**src/rtl/cdc_handshake_tx_pkg.sv**
```systemverilog
// cdc_handshake_tx_pkg: state encoding and counter-width helper shared by the
// toggle-handshake transmitter (and its matching receiver).
package cdc_handshake_tx_pkg;

    localparam logic [0:0] ST_IDLE     = 1'b0;
    localparam logic [0:0] ST_WAIT_ACK = 1'b1;

    // Width of a counter that must hold 0..n; never narrower than one bit.
    function automatic int cnt_width(input int n);
        return (n < 1) ? 1 : $clog2(n + 1);
    endfunction

endpackage

```
**src/rtl/cdc_handshake_tx_sync_rst.sv**
```systemverilog
// cdc_sync_rst: multi-flop synchronizer for a single level crossing into clk.
//   clk   - destination clock
//   rst_n - asynchronous active-low reset, clears every stage to 0
//   d     - asynchronous input level
//   q     - synchronized level (final stage)
module cdc_sync_rst #(
    parameter int STAGES = 2
) (
    input  logic clk,
    input  logic rst_n,
    input  logic d,
    output logic q
);

    logic [STAGES-1:0] chain;

    always_ff @(posedge clk or negedge rst_n) begin
        if (!rst_n) chain <= '0;
        else        chain <= {chain[STAGES-2:0], d};
    end

    assign q = chain[STAGES-1];

endmodule

```
**src/rtl/cdc_handshake_tx.sv**
```systemverilog
// cdc_handshake_tx: source side of a 2-phase (toggle) req/ack crossing.
//   Clk, ResetN       - clock, asynchronous active-low reset
//   InData/InValid    - local word offered for transfer
//   InReady           - high while idle (word can be accepted)
//   XferData/XferReq  - registered word and request level to the receiver
//   XferAck           - asynchronous ack level returned by the receiver
//   Done              - one-cycle pulse when a transfer completes
//   Timeout           - one-cycle pulse each time the ack wait expires
module cdc_handshake_tx
    import cdc_handshake_tx_pkg::*;
#(
    parameter int DATA_WIDTH     = 8,
    parameter int SYNC_STAGES    = 2,
    parameter int TIMEOUT_CYCLES = 0
) (
    input  logic                  Clk,
    input  logic                  ResetN,
    input  logic [DATA_WIDTH-1:0] InData,
    input  logic                  InValid,
    output logic                  InReady,
    output logic [DATA_WIDTH-1:0] XferData,
    output logic                  XferReq,
    input  logic                  XferAck,
    output logic                  Done,
    output logic                  Timeout
);

    logic [0:0] state;
    logic       ack_sync;
    logic       waiting;
    logic       matched;

    cdc_sync_rst #(.STAGES(SYNC_STAGES)) u_ack_sync (
        .clk   (Clk),
        .rst_n (ResetN),
        .d     (XferAck),
        .q     (ack_sync)
    );

    assign waiting = state == ST_WAIT_ACK;
    // Ack phase catching up with the request phase means the receiver has taken the word.
    assign matched = waiting && (ack_sync == XferReq);
    assign InReady = !waiting;

    always_ff @(posedge Clk or negedge ResetN) begin
        if (!ResetN) begin
            state    <= ST_IDLE;
            XferReq  <= 1'b0;
            XferData <= '0;
            Done     <= 1'b0;
        end else begin
            Done <= matched;
            if (matched) begin
                state <= ST_IDLE;
            end else if (InValid && InReady) begin
                XferData <= InData;
                XferReq  <= ~XferReq;
                state    <= ST_WAIT_ACK;
            end
        end
    end

    generate
        if (TIMEOUT_CYCLES > 0) begin : g_timeout
            localparam int            CW   = cnt_width(TIMEOUT_CYCLES);
            localparam logic [CW-1:0] LAST = CW'(TIMEOUT_CYCLES - 1);
            logic [CW-1:0] cnt;
            logic          expire;
            // Completion takes priority over an expiry landing on the same edge.
            assign expire = waiting && !matched && (cnt == LAST);
            always_ff @(posedge Clk or negedge ResetN) begin
                if (!ResetN) begin
                    cnt     <= '0;
                    Timeout <= 1'b0;
                end else begin
                    Timeout <= expire;
                    cnt     <= (!waiting || expire) ? '0 : cnt + CW'(1);
                end
            end
        end else begin : g_no_timeout
            assign Timeout = 1'b0;
        end
    endgenerate

endmodule

```
**config.mk**
```make
export PLATFORM = asap7
export DESIGN_NAME = cdc_handshake_tx
export DESIGN_NICKNAME = d
export VERILOG_FILES = /design/src/rtl/cdc_handshake_tx_pkg.sv /design/src/rtl/cdc_handshake_tx_sync_rst.sv /design/src/rtl/cdc_handshake_tx.sv
export SDC_FILE = /design/constraint.sdc
export NUM_CORES = 1
export LEC_CHECK = 0
export BUFFER_PORTS_ARGS = -buffer_cell BUFx3_ASAP7_75t_R
export CAP_MARGIN = 15
export CORE_UTILIZATION = 51
export CORNER = TC
export CTS_BUF_LIST = BUFx16f_ASAP7_75t_R
export DETAILED_ROUTE_END_ITERATION = 10
export PLACE_DENSITY = 0.82
export SLEW_MARGIN = 25
export SYNTH_ARGS = -nofsm -noshare
export SYNTH_HDL_FRONTEND = slang
export SYNTH_HIERARCHICAL = 1
export SYNTH_MINIMUM_KEEP_SIZE = 0
export SYNTH_SLANG_ARGS = --single-unit
export TNS_END_PERCENT = 1
```
**constraint.sdc**
```tcl
# times in ps, capacitances in fF
create_clock -name Clk -period 476 [get_ports Clk]
set_clock_uncertainty 10 [all_clocks]
set_input_delay 23.8 -clock Clk [delete_from_list [all_inputs] [get_ports Clk]]
set_output_delay 23.8 -clock Clk [all_outputs]
set_load 1 [all_outputs]
```
**asap7_excerpts/config.mk**
```make
# From asap7/config.mk (excerpt)
# A value set with ?= is a default, which the design's own settings replace.
export DONT_USE_CELLS          = *x1p*_ASAP7* *xp*_ASAP7*
export DONT_USE_CELLS          += SDF* ICG*
export IO_PLACER_H             ?= M4
export IO_PLACER_V             ?= M5
export MIN_ROUTING_LAYER       ?= M2
export MIN_CLK_ROUTING_LAYER   ?= M4
export MAX_ROUTING_LAYER       ?= M7
```
**asap7_excerpts/tech.lef**
```lef
# From asap7/lef/asap7_tech_1x_201209.lef (excerpt)
LAYER M1
  TYPE ROUTING ;
  DIRECTION VERTICAL ;
  PITCH 0.036 ;
  WIDTH 0.018 ;
END M1
LAYER M2
  TYPE ROUTING ;
  DIRECTION HORIZONTAL ;
  WIDTH 0.018 ;
  PITCH 0.045 0.036 ;
END M2
LAYER M3
  TYPE ROUTING ;
  DIRECTION VERTICAL ;
  PITCH 0.036 ;
  WIDTH 0.018 ;
END M3
LAYER M4
  TYPE ROUTING ;
  DIRECTION HORIZONTAL ;
  PITCH 0.048 ;
  WIDTH 0.024 ;
END M4
LAYER M5
  TYPE ROUTING ;
  DIRECTION VERTICAL ;
  PITCH 0.048 ;
  WIDTH 0.024 ;
END M5
LAYER M6
  TYPE ROUTING ;
  DIRECTION HORIZONTAL ;
  PITCH 0.064 ;
  WIDTH 0.032 ;
END M6
LAYER M7
  TYPE ROUTING ;
  DIRECTION VERTICAL ;
  PITCH 0.064 ;
  WIDTH 0.032 ;
  TYPE ROUTING ;
  DIRECTION VERTICAL ;
END M7
# From asap7/lef/asap7sc7p5t_28_R_1x_220121a.lef (excerpt)
SITE asap7sc7p5t
  CLASS CORE ;
  SIZE 0.054 BY 0.270 ;
END asap7sc7p5t
```
**asap7_excerpts/setRC.tcl**
```tcl
# From asap7/setRC.tcl (excerpt)
# kohm/um and fF/um, for estimates until the routed wires are extracted.
set_layer_rc -layer M2 -resistance 4.62311E-02 -capacitance 1.84542E-01
set_layer_rc -layer M3 -resistance 3.63251E-02 -capacitance 1.53955E-01
set_layer_rc -layer M4 -resistance 2.03083E-02 -capacitance 1.89434E-01
set_layer_rc -layer M5 -resistance 1.93005E-02 -capacitance 1.71593E-01
set_layer_rc -layer M6 -resistance 1.18619E-02 -capacitance 1.76146E-01
set_layer_rc -layer M7 -resistance 1.25311E-02 -capacitance 1.47030E-01
set_wire_rc -signal -resistance 3.23151E-02 -capacitance 1.73323E-01
set_wire_rc -clock -resistance 5.13971E-02 -capacitance 1.44549E-01
```
**asap7_excerpts/cells.lib**
```liberty
/* Excerpt of the cell library that the flow read, with its values unchanged. Cells: for some kinds
   of gate, the type with the most instances after synthesis of the first run. Some cells of the
   worst setup path after synthesis of the first run are included. Some of that path's arcs have
   their delay table, in full. Of an arc's conditions, only those that set its delay on the path are
   kept. Units and nominal conditions, the same in each file, are given once. Other cells,
   attributes and tables are omitted. */
/* asap7/lib/NLDM/asap7sc7p5t_AO_RVT_TT_nldm_211120.lib.gz */
library (asap7sc7p5t_AO_RVT_TT_nldm_211120) {
  delay_model : table_lookup;
  capacitive_load_unit (1,ff);
  leakage_power_unit : "1pW";
  time_unit : "1ps";
  voltage_unit : "1V";
  input_threshold_pct_fall : 50;
  input_threshold_pct_rise : 50;
  nom_temperature : 25;
  nom_voltage : 0.7;
  output_threshold_pct_fall : 50;
  output_threshold_pct_rise : 50;
  slew_lower_threshold_pct_fall : 10;
  slew_lower_threshold_pct_rise : 10;
  slew_upper_threshold_pct_fall : 90;
  slew_upper_threshold_pct_rise : 90;
  operating_conditions (PVT_0P7V_25C) {
    process : 1;
    temperature : 25;
    voltage : 0.7;
  }
  cell (AO21x1_ASAP7_75t_R) {
    area : 0.08748;
    leakage_power () {
      value : 121.333;
    }
    pin (Y) {
      direction : output;
      function : "(A1 * A2) + (B)";
      max_capacitance : 46.08;
    }
    pin (A1) {
      direction : input;
      capacitance : 0.556025;
    }
    pin (A2) {
      direction : input;
      capacitance : 0.57002;
    }
    pin (B) {
      direction : input;
      capacitance : 0.570737;
    }
  }
}
/* asap7/lib/NLDM/asap7sc7p5t_INVBUF_RVT_TT_nldm_220122.lib.gz */
library (asap7sc7p5t_INVBUF_RVT_TT_nldm_211120) {
  lu_table_template (delay_template_7x7_x1) {
    variable_1 : input_net_transition;
    variable_2 : total_output_net_capacitance;
  }
  cell (BUFx6f_ASAP7_75t_R) {
    area : 0.1458;
    pin (Y) {
      direction : output;
      function : "A";
      max_capacitance : 184.32;
      timing () {
        related_pin : "A";
        timing_sense : positive_unate;
        timing_type : combinational;
        cell_rise (delay_template_7x7_x1) {
          index_1 ("5, 10, 20, 40, 80, 160, 320");
          index_2 ("2.88, 5.76, 11.52, 23.04, 46.08, 92.16, 184.32");
          values ( \
            "14.6889, 17.1104, 21.3629, 29.3102, 44.8283, 75.684, 137.297", \
            "16.4199, 18.8364, 23.095, 31.0416, 46.5694, 77.4367, 139.047", \
            "19.7255, 22.1322, 26.3731, 34.3126, 49.7557, 80.5637, 142.182", \
            "24.7103, 27.1907, 31.4782, 39.4574, 54.9336, 85.8037, 147.427", \
            "31.5073, 34.1041, 38.4662, 46.4557, 61.9693, 92.7839, 154.335", \
            "40.4254, 43.3018, 47.886, 55.9021, 71.342, 102.21, 164.215", \
            "51.7087, 55.0676, 60.1395, 68.4044, 83.7605, 114.497, 176.085" \
          );
        }
      }
    }
    pin (A) {
      direction : input;
      capacitance : 1.20287;
    }
  }
  cell (INVx1_ASAP7_75t_R) {
    area : 0.04374;
    leakage_power () {
      value : 51.1588;
    }
    pin (Y) {
      direction : output;
      function : "!A";
      max_capacitance : 46.08;
    }
    pin (A) {
      direction : input;
      capacitance : 0.619928;
    }
  }
}
/* asap7/lib/NLDM/asap7sc7p5t_SEQ_RVT_TT_nldm_220123.lib */
library (asap7sc7p5t_SEQ_RVT_TT_nldm_220123) {
  cell (DFFASRHQNx1_ASAP7_75t_R) {
    area : 0.37908;
    leakage_power () {
      value : 288.555;
    }
    pin (QN) {
      direction : output;
      function : "IQN";
      max_capacitance : 46.08;
    }
    pin (CLK) {
      direction : input;
      capacitance : 0.462899;
    }
    pin (D) {
      direction : input;
      capacitance : 0.561679;
    }
    pin (RESETN) {
      direction : input;
      capacitance : 0.73979;
    }
    pin (SETN) {
      direction : input;
      capacitance : 1.07945;
    }
    ff (IQN,IQNN) {
      clear : "!SETN";
      clocked_on : "CLK";
      next_state : "!D";
      preset : "!RESETN";
    }
  }
}
/* asap7/lib/NLDM/asap7sc7p5t_SIMPLE_RVT_TT_nldm_211120.lib.gz */
library (asap7sc7p5t_SIMPLE_RVT_TT_nldm_211120) {
  lu_table_template (delay_template_7x7_x1) {
    variable_1 : input_net_transition;
    variable_2 : total_output_net_capacitance;
  }
  cell (AND2x2_ASAP7_75t_R) {
    area : 0.08748;
    pin (Y) {
      direction : output;
      function : "(A * B)";
      max_capacitance : 92.16;
      timing () {
        related_pin : "A";
        timing_sense : positive_unate;
        timing_type : combinational;
        cell_rise (delay_template_7x7_x1) {
          index_1 ("5, 10, 20, 40, 80, 160, 320");
          index_2 ("1.44, 2.88, 5.76, 11.52, 23.04, 46.08, 92.16");
          values ( \
            "19.6216, 23.2398, 29.5261, 41.2692, 64.2117, 109.877, 201.055", \
            "20.8447, 24.452, 30.7625, 42.4974, 65.4453, 111.108, 202.296", \
            "23.1758, 26.7769, 33.0713, 44.8158, 67.7661, 113.436, 204.627", \
            "27.0086, 30.6699, 37.0588, 48.8393, 71.7961, 117.465, 208.665", \
            "32.5151, 36.3332, 42.7729, 54.6231, 77.6868, 123.309, 214.527", \
            "39.8193, 43.8073, 50.371, 62.3047, 85.3801, 131.204, 222.435", \
            "48.5292, 52.9211, 59.8554, 71.9447, 95.0165, 140.764, 232.079" \
          );
        }
      }
    }
    pin (A) {
      direction : input;
      capacitance : 0.483326;
    }
    pin (B) {
      direction : input;
      capacitance : 0.526322;
    }
  }
  cell (XNOR2x1_ASAP7_75t_R) {
    area : 0.17496;
    pin (Y) {
      direction : output;
      function : "(A * B) + (!A * !B)";
      max_capacitance : 46.08;
      timing () {
        related_pin : "B";
        timing_sense : positive_unate;
        timing_type : combinational;
        when : "A";
        cell_rise (delay_template_7x7_x1) {
          index_1 ("5, 10, 20, 40, 80, 160, 320");
          index_2 ("0.72, 1.44, 2.88, 5.76, 11.52, 23.04, 46.08");
          values ( \
            "19.3658, 21.4455, 24.9626, 31.2122, 42.8839, 65.7244, 111.225", \
            "20.511, 22.589, 26.14, 32.3842, 44.0577, 66.9062, 112.406", \
            "22.8288, 24.8575, 28.4191, 34.6626, 46.3444, 69.1634, 114.738", \
            "26.5616, 28.6793, 32.3506, 38.7145, 50.4464, 73.3085, 118.831", \
            "32.2689, 34.4642, 38.1911, 44.6538, 56.5189, 79.5159, 125.016", \
            "40.1021, 42.4455, 46.3233, 52.9193, 64.8515, 87.8972, 133.835", \
            "50.396, 53.0835, 57.3346, 64.2145, 76.3749, 99.424, 145.03" \
          );
        }
      }
    }
    pin (A) {
      direction : input;
      capacitance : 1.51956;
    }
    pin (B) {
      direction : input;
      capacitance : 1.51635;
    }
  }
}
```
* Cells and area after synthesis of the first run, for the excerpt's cell types
** Cells by type
- DFFASRHQNx1 :: count 13, area of all instances 4.928 um^2
- INVx1 :: count 11, area of all instances 0.481 um^2
- AO21x1 :: count 8, area of all instances 0.700 um^2
- BUFx6f :: count 2, area of all instances 0.292 um^2
- XNOR2x1 :: count 1, area of all instances 0.175 um^2
- AND2x2 :: count 1, area of all instances 0.087 um^2
- types not in the excerpt (10) :: count 18, area of all instances 1.545 um^2
- all cells :: count 54, area of all instances 8.209 um^2

* Cell delays on the worst setup path before layout of the first run
No wires, ideal clock.
** Start of the path
- Kind :: reg-to-reg
- Clock arrival at the launching flip-flop :: 0.0 ps
** Arcs
- DFFASRHQNx1 :: arc CLK to QN, transitions rise to rise, input slew 0.0 ps, fanout 3, load 4.12 fF, arc delay 69.4 ps
- BUFx6f :: arc A to Y, transitions rise to rise, input slew 49.7 ps, fanout 10, load 6.19 fF, arc delay 29.2 ps
- AND2x2 :: arc A to Y, transitions rise to rise, input slew 14.6 ps, fanout 3, load 2.65 fF, arc delay 25.0 ps
- XNOR2x1 :: arc B to Y, transitions rise to rise, input slew 17.0 ps, fanout 1, load 0.56 fF, arc delay 21.7 ps
** At the end point
- Data arrival time :: 145.2 ps
- Data required time :: 437.6 ps
- Path slack :: 292.4 ps

==> qor.csv, run 1 <==
metric;value;unit
outcome;completed;
dpl ws;260;ps
M4 WL post-DR;23;um
M3 WL;73;um
Final Util;83.0;%
Setup Fix Bufs, Post-CTS;0;
CTS tree;done;
dominant cell type by area after synthesis;DFFASRHQNx1;
fill cell count;66;
Top Metal Used;M5;
Clock Path Buffers;2;
first-pass GRT wire length;263;um
Top delay family on crit path;flip-flops;
Clk Latency, worst-skew pair;35;ps
PortBufs;22;
ys async rst share;100;%
Worst Path Required;484;ps
sequential cell area fraction in the yosys report;60.0;%
min Tclk post-route;220;ps
fmax;4550;MHz
die area;36.1;sq um
setup TNS;0;ps
critical path endpoint category;register;
largest net degree at the start of global routing;14;
via count;605;
placer congestion estimate;0.499;
ANT cells;0;
Final ANT Viol Nets;0;
# DRC;0;
max_cap viols;0;
share of cells above drive strength 1;39.1;%
pwr dens;14400;nW/um^2
slowest cell on the critical path;DFFASRHQNx1;
fraction of synthesized cell area taken by the top area cell type;60.0;%
Worst-Margin Slew;103;ps
Netlist Area Pre-Place;8.21;sq um
Post-CTS Resized;0;
CTS Sinks;13;
Post-Route WL;158;um
all-layer global routing usage;6.16;%
DR iter-0 viols;9;
GR Overflow Total;0;
cts hold-fix bufs;4;
PnR worst setup slack;256;ps
worst hold margin;13.0;ps
Routed WL per cell;1.32;um
clock-pin slew on the worst setup and hold paths;8;ps
1st-pass router iterations;2;
WP data arrival;228;ps
Synth warnings;33;
top-count cell post-synth;DFFASRHQNx1;
wire length on M2;45;um
min-delay worst type;input pin to register;
Layout Area Growth over Synthesis;50.6;%
Avg Inst Size Synth;0.152;sq um
DIE HEIGHT;6.01;um
Starting Density;55.1;%
Yosys cell types;16;
CTS buffer count;3;
Most used DFF post-synth;DFFASRHQNx1;
dpl hpwl;110;um
num rows;14;
unrepaired setup endpoints after global routing;no;
final hold violations;0;
final setup fails;0;
worst path cell trace;NAND2x2 > OR2x2 > OA21x2;
CP peak stage delay;97;ps
Synth area leaders;DFFASRHQNx1 60%, AO21x1 8.5%, AND3x1 7.5%;
Die Span X;6.01;um
#FFs+latches synth;13;
root buffer cell;BUFx16f;
WP buf/inv;0;
LEAKAGE;8.67;nW
I/O pin count;24;
Crit Path Category;register to register;
via/cell ratio;5.04;
Max VDD drop;0.00413;V
fin. max-slew vios;0;
slew margin rel.;67.8;%
Synth top cells by count;13 x DFFASRHQNx1, 11 x INVx1, 8 x AO21x1;
vias in the first global route;641;
total power;0.178;mW
Core Area;14.9;sq um
final period utilization;46.2;%
Clock H-tree levels;1;
post-synthesis cell count;54;
final net count;105;
crit start category;register;
Crit Path Max Fanout;12;
## state kept, by name, summed over array words and instances, names as in the netlist
signal and count:
state 1, XferReq 1, Done 1, u_ack_sync/chain 2, XferData 8
## path summary, 6_finish.rpt
kind | startpoint | to | slack (ps) | depth (start not counted)
worst max-delay path | state$_DFFE_PN0P_ | XferData[5]$_DFFE_PN0P_ | 256 | 3
worst min-delay path | InData[3] | XferData[3]$_DFFE_PN0P_ | 13 | 3
worst max register to register | state$_DFFE_PN0P_ | XferData[5]$_DFFE_PN0P_ | 256 | 3
worst min register to register | u_ack_sync/chain[0]$_DFF_PN0_ | u_ack_sync/chain[1]$_DFF_PN0_ | 43 | 1
max in group asynchronous | ResetN | Done$_DFF_PN0_ | 429 | 3
min in group asynchronous | ResetN | XferData[2]$_DFFE_PN0P_ | 13 | 3
## metrics by stage
| step | instance area [sq um] | instances |
|---|---|---|
| final | 12.4 | 120 |
| after CTS | 12.4 | 120 |
| after global placement | 11.1 | 112 |
| after detailed placement | 11.1 | 112 |
| after global routing | 12.4 | 120 |
| after floorplan | 8.69 | 65 |
## cells by family (layout without fill, tap and decap cells)
| logic type | Yosys count | in the layout | synth area share [%] |
|---|---|---|---|
| buffers and inverters | 16 | 43 | 12.1 |
| xor gates and xnor gates | 2 | 2 | 4.09 |
| and+or+nand+nor | 11 | 11 | 12.4 |
| other | 3 | 14 | 1.60 |
| AOI/OAI and AO/OA | 9 | 9 | 9.77 |
| DFF | 13 | 13 | 60.0 |
## layer usage
metal / up-vias / global-route usage, %
M3: 54 / 11.5
M2: 314 / 10.8
M7: - / 0
M5: 0 / 4.59
M4: 19 / 3.74
M1: 218 / -
M6: 0 / 0
## cell type report
type                       instances  area (sq um)  area share (%)
clock inverter                     1        0.0437           0.354
clock buffer                       3         0.962            7.78
tie                               14         0.612            4.95
multi-input combinational         22          2.16            17.5
sequential                        13          4.93            39.9
inverter                          13         0.627            5.07
tap                               28         0.816            6.60
timing repair buffer              26          2.22            17.9
## layout by cell type, fill, tap and decap left out, types with 2 or more instances in the layout
cell	Yosys	layout
AND3x1	7	7
AO21x1	8	8
BUFx16f	0	3
BUFx2	1	4
BUFx3	0	22
DFFASRHQNx1	13	13
INVx1	11	12
INVx3	2	2
TIEHIx1	2	13
## worst reg2reg max path, delay by kind of cell (launching register included)
kind	cells	stage delay [ps]
compound gates	1	21
flops	1	97
simple gates	2	75
## where the power goes
part | internal, mW | switching [mW] | leakage, nW
Sequential | 0.0513 | 0.0105 | 2.26
Combinational | 0.0343 | 0.0243 | 4.85
Clock | 0.0439 | 0.0137 | 1.56
Power figures use the tool's default switching activity.
==> inputs of run 2 (changes only) <==
--- a/config.mk
+++ b/config.mk
@@ -5,13 +5,14 @@
 export SDC_FILE = /design/constraint.sdc
 export NUM_CORES = 1
 export LEC_CHECK = 0
+export ABC_AREA = 1
 export BUFFER_PORTS_ARGS = -buffer_cell BUFx3_ASAP7_75t_R
 export CAP_MARGIN = 15
-export CORE_UTILIZATION = 51
+export CORE_UTILIZATION = 45
 export CORNER = TC
 export CTS_BUF_LIST = BUFx16f_ASAP7_75t_R
 export DETAILED_ROUTE_END_ITERATION = 10
-export PLACE_DENSITY = 0.82
+export PLACE_DENSITY = 0.75
 export SLEW_MARGIN = 25
 export SYNTH_ARGS = -nofsm -noshare
 export SYNTH_HDL_FRONTEND = slang
==> constraint.sdc (replaced) <==
# times in ps, capacitances in fF
create_clock -name Clk -period 180 [get_ports Clk]
set_clock_uncertainty 10 [all_clocks]
set_input_delay 9 -clock Clk [delete_from_list [all_inputs] [get_ports Clk]]
set_output_delay 9 -clock Clk [all_outputs]
set_load 1 [all_outputs]
==> run 2 against run 1 <==
Effect of this change:
- critical path depth increased by 1
- count of clock-buffer cells in the layout unchanged
- clock power increased to 2.7 times the previous value
- cell area increased by 22%
- register-to-register slack got worse by 250 ps
- combinational power increased to 3.7 times the previous value
- final cell count increased by 33%
- sequential cell count unchanged
- first-iteration DRC count unchanged
- synthesized area increased by 14%
==> qor.csv, run 2 <==
metric;value;unit
DR iter-0 viols;9;
outcome;completed;
sequential cell area fraction in the yosys report;52.6;%
share of cells above drive strength 1;42.5;%
ys async rst share;100;%
Synth warnings;33;
placer congestion estimate;0.474;
max reg flops;8;
Layout Area Growth over Synthesis;61.5;%
PortBufs;22;
critical path endpoint category;register;
# DRC;0;
min Tclk post-route;172;ps
Netlist Area Pre-Place;9.36;sq um
Crit Path Category;register to register;
clock-pin slew on the worst setup and hold paths;9;ps
Post-Route WL;185;um
final net count;140;
Max VDD drop;0.0127;V
dominant cell type by area after synthesis;DFFASRHQNx1;
Post-CTS Resized;0;
via count;704;
Crit Path Max Fanout;5;
pwr dens;35300;nW/um^2
top-count cell post-synth;INVx1;
Clk Latency, worst-skew pair;35;ps
min-delay worst type;input pin to register;
ANT cells;0;
crit start category;register;
slew margin rel.;82.3;%
fin. max-slew vios;0;
largest net degree at the start of global routing;14;
Clock Path Buffers;2;
CTS tree;done;
die area;43.0;sq um
Finished Cell Area;15.1;sq um
LEAKAGE;10.7;nW
via/cell ratio;4.43;
CTS buffer count;3;
Core Area;19.4;sq um
final period utilization;95.5;%
wire length on M2;68;um
Final ANT Viol Nets;0;
fraction of synthesized cell area taken by the top area cell type;52.6;%
Most used DFF post-synth;DFFASRHQNx1;
GR Overflow Total;0;
placed cell areas;12.7;sq um
final hold violations;0;
CTS Sinks;13;
largest registers;XferData: 8 flops, u_ack_sync/chain: 2 flops;
final setup fails;0;
num rows;16;
M3 WL;92;um
root buffer cell;BUFx16f;
all-layer global routing usage;6.11;%
vias in the first global route;761;
first-pass GRT wire length;326;um
#FFs+latches synth;13;
Top reg by flops;XferData;
Clock H-tree levels;1;
Final Util;78.1;%
Synth top cells by count;27 x INVx1, 13 x DFFASRHQNx1, 9 x OAI21x1;
setup TNS;0;ps
fmax;5820;MHz
Routed WL per cell;1.16;um
leading cell types in the layout, fill and taps excluded;28 x INVx1, 28 x BUFx3, 18 x BUFx2, 13 x DFFASRHQNx1, 13 x TIEHIx1;
Starting Density;48.3;%
Yosys cell types;14;
Avg Inst Size Synth;0.136;sq um
DIE HEIGHT;6.56;um
Synth area leaders;DFFASRHQNx1 53%, INVx1 13%, OAI21x1 11%;
Worst Path Required;185;ps
unrepaired setup endpoints after global routing;no;
WP data arrival;177;ps
M4 WL post-DR;15;um
worst hold margin;0.114;ps
post-synthesis cell count;69;
Die Span X;6.56;um
1st-pass router iterations;2;
max_cap viols;0;
I/O pin count;24;
Worst-Margin Slew;56.7;ps
dpl hpwl;127;um
## run 2: cell count changes after synthesis, moves of 2 or more
cell,before,now
AND3x1,7,0
AO21x1,8,0
AOI21x1,0,8
BUFx6f,2,0
INVx1,11,27
OAI21x1,0,9
## run 2: final timing paths
path | startpoint | to | slack [ps] | cells past startpoint
worst max-delay path | state$_DFFE_PN0P_ | XferData[3]$_DFFE_PN0P_ | 8 | 4
worst min-delay path | InData[0] | XferData[0]$_DFFE_PN0P_ | 0.1 | 4
worst max register to register | state$_DFFE_PN0P_ | XferData[3]$_DFFE_PN0P_ | 8 | 4
worst min register to register | u_ack_sync/chain[0]$_DFF_PN0_ | u_ack_sync/chain[1]$_DFF_PN0_ | 43 | 1
max in group asynchronous | ResetN | XferData[2]$_DFFE_PN0P_ | 130 | 4
min in group asynchronous | ResetN | XferData[7]$_DFFE_PN0P_ | 15 | 4
## run 2: final cells by class
cell class / instances / area, sq um
clock buffers: 3 / 0.962
clock inverters: 1 / 0.0437
fillers: 86 / 4.24
inverters: 29 / 1.33
multi-input cells: 21 / 2.55
flip-flops and latches: 13 / 4.93
well taps: 32 / 0.933
tie cells: 14 / 0.612
repair buffers: 46 / 3.76
## run 2: worst max-delay path, stage by stage, from the launching register on
cell and delay [ps]:
DFFASRHQNx1 61, BUFx3 25, NAND2x2 12, BUFx3 28, OAI21x1 15
## run 2: metrics by stage
stage               setup slack [ps]  power (mW)  std cells
floorplan                      0.370       0.281         80
global placement                9.27       0.366        136
detailed placement              6.97       0.369        136
CTS                             9.28       0.535        159
finish                          8.10       0.533        159
global route                    2.15       0.553        159
## run 2: layer usage
| layer | track usage, % | vias to the layer above | share of wire (%) |
|---|---|---|---|
| M2 | 11.7 | 372 | 37 |
| M1 | - | 288 | - |
| M6 | 0 | 0 | 0 |
| M5 | 2.43 | 0 | 4.9 |
| M4 | 2.87 | 12 | 8.1 |
| M7 | 0 | - | 0 |
| M3 | 12.9 | 32 | 50 |
## run 2: logic make-up after synthesis
family	count (synthesis)	share of synthesized area [%]
simple gates	2	2.49
other cells	3	1.40
flops	13	52.6
xor+xnor	2	3.58
buf+inv	32	18.7
compound gates	17	21.2
## run 2: what timing repair did
| item | CTS | global route |
|---|---|---|
| hold buffers | 18 | 0 |
| setup buffers | 1 | 0 |
| setup endpoints to repair | 1 | 0 |
| hold endpoints to repair | 22 | 0 |
## run 2: power breakdown
| part | leakage, nW | switching [mW] | internal, mW |
|---|---|---|---|
| Sequential | 2.24 | 0.0271 | 0.135 |
| Clock | 1.56 | 0.0374 | 0.116 |
| Combinational | 6.87 | 0.104 | 0.114 |
==> inputs of run 3 (changes only) <==
--- a/config.mk
+++ b/config.mk
@@ -10,7 +10,6 @@
 export CAP_MARGIN = 15
 export CORE_UTILIZATION = 45
 export CORNER = TC
-export CTS_BUF_LIST = BUFx16f_ASAP7_75t_R
 export DETAILED_ROUTE_END_ITERATION = 10
 export PLACE_DENSITY = 0.75
 export SLEW_MARGIN = 25
==> run 3 against run 2 <==
Effect of this change:
- hold slack improved by 0.55 ps
- critical path type is now register to output port
- largest cell class unchanged
- count of clock-buffer cells in the layout increased by 1
- routed wire length grew 3.8%
- register-to-register slack lost 4 ps
- die area did not move
- critical path depth decreased by 2
- final cell count increased by 3.8%
- fmax fell by 3.2%
- non-clock buffer count grew 6
==> qor.csv, run 3 (same netlist as run 2, synthesis figures left out) <==
metric;value;unit
Clk Latency, worst-skew pair;42;ps
via count;751;
DIE HEIGHT;6.56;um
ANT cells;0;
# DRC;0;
LEAKAGE;10.0;nW
via/cell ratio;4.55;
PnR worst setup slack;2.45;ps
final setup fails;0;
min-delay worst type;input pin to asynchronous set/reset pin;
CTS buffer count;3;
Layout Area Growth over Synthesis;60.0;%
Starting Density;48.3;%
min Tclk post-route;178;ps
Crit Path Category;register to output port;
Final Util;77.3;%
PortBufs;22;
Post-Route WL;192;um
DR iter-0 viols;4;
max reg flops;8;
leading cell types in the layout, fill and taps excluded;27 x INVx1, 27 x BUFx2, 27 x BUFx3, 13 x DFFASRHQNx1, 13 x TIEHIx1;
Die Span X;6.56;um
Routed WL per cell;1.16;um
max_cap viols;0;
Worst Path Required;161;ps
M4 WL post-DR;20;um
root buffer cell;BUFx2;
clock-pin slew on the worst setup and hold paths;24;ps
Clock H-tree levels;1;
vias in the first global route;790;
GR Overflow Total;0;
fin. max-slew vios;0;
die area;43.0;sq um
worst hold margin;0.660;ps
CTS Sinks;13;
largest registers;XferData: 8 flops, u_ack_sync/chain: 2 flops;
outcome;completed;
Crit Path Max Fanout;3;
Top delay family on crit path;flip-flops;
CTS tree;done;
cell mode on critical path;BUFx3;
wire length on M2;61;um
WP buf/inv;2;
placer congestion estimate;0.474;
Top reg by flops;XferData;
Core Area;19.4;sq um
num rows;16;
1st-pass router iterations;2;
slew margin rel.;82.2;%
Final ANT Viol Nets;0;
all-layer global routing usage;6.40;%
share of cells above drive strength 1;45.9;%
pwr dens;29600;nW/um^2
critical path endpoint category;output port;
final net count;146;
M3 WL;103;um
fmax;5630;MHz
dpl hpwl;127;um
worst path cell trace;BUFx3 > BUFx3;
Clock Path Buffers;2;
Worst-Margin Slew;57.0;ps
final hold violations;0;
slowest cell on the critical path;DFFASRHQNx1;
dpl ws;6.97;ps
Max VDD drop;0.00996;V
I/O pin count;24;
WP data arrival;159;ps
CP peak stage delay;68;ps
first-pass GRT wire length;335;um
largest net degree at the start of global routing;14;
unrepaired setup endpoints after global routing;yes;
final period utilization;98.6;%
crit start category;register;
-- run 3: cell count changes in the layout (fill, tap and decap cells not counted) --
cell,before,now
INVx1,28,27
BUFx16f,3,0
BUFx2,18,27
BUFx3,28,27
BUFx6f,0,2
-- run 3: timing repair --
action,4_1_cts,5_1_grt
cloned,0,0
pin swaps,0,0
hold buffers,23,0
setup buffers,3,0
gates resized for setup,0,0
hold endpoints to repair,23,0
endpoints found under the setup margin,1,5
-- run 3: report_power, final --
part | switching, mW | leakage (nW) | internal, mW | total (mW)
registers | 0.0297 | 2.24 | 0.134 | 0.163
clock network | 0.0275 | 0.273 | 0.0225 | 0.0500
logic | 0.105 | 7.53 | 0.125 | 0.230
-- run 3: layout make-up --
type,count,area (sq um)
flip-flops and latches,13,4.93
fillers,86,4.39
repair buffers,52,4.33
multi-input cells,21,2.55
inverters,29,1.33
well taps,32,0.933
tie cells,14,0.612
clock buffers,4,0.292
-- run 3: per-layer routing --
layer / vias up / GRT usage [%] / share of wire (%)
M7: - / 0 / 0
M6: 0 / 0 / 0
M5: 0 / 2.43 / 3.1
M4: 13 / 3.07 / 10
M3: 56 / 14.0 / 54
M2: 382 / 11.8 / 32
M1: 300 / - / -
-- run 3: path summary, 6_finish.rpt --
| path | from | end | slack, ps | cells after the start |
|---|---|---|---|---|
| setup / recovery | state$_DFFE_PN0P_ | InReady | 2 | 2 |
| hold reg to reg | u_ack_sync/chain[0]$_DFF_PN0_ | u_ack_sync/chain[1]$_DFF_PN0_ | 42 | 1 |
| min in group Clk | InData[5] | XferData[5]$_DFFE_PN0P_ | 5 | 5 |
| hold / removal | ResetN | u_ack_sync/chain[0]$_DFF_PN0_ | 0.7 | 4 |
| setup reg to reg | state$_DFFE_PN0P_ | XferData[4]$_DFFE_PN0P_ | 4 | 5 |
| max in group asynchronous | ResetN | XferData[1]$_DFFE_PN0P_ | 140 | 4 |
-- run 3: worst reg2reg max path: stages, from the launching register on --
cell and delay, ps:
DFFASRHQNx1 68, BUFx3 29, BUFx6f 19, AOI21x1 11, INVx1 13, OAI21x1 9
-- run 3: metrics by stage --
stage	cells	power [mW]	cell area, sq um	TNS (ps)
after global routing	165	0.463	15.0	-7.60
after detailed placement	136	0.369	12.7	0
after floorplan	80	0.281	9.84	0
after global placement	136	0.366	12.7	0
final	165	0.444	15.0	0
after CTS	166	0.449	15.1	0
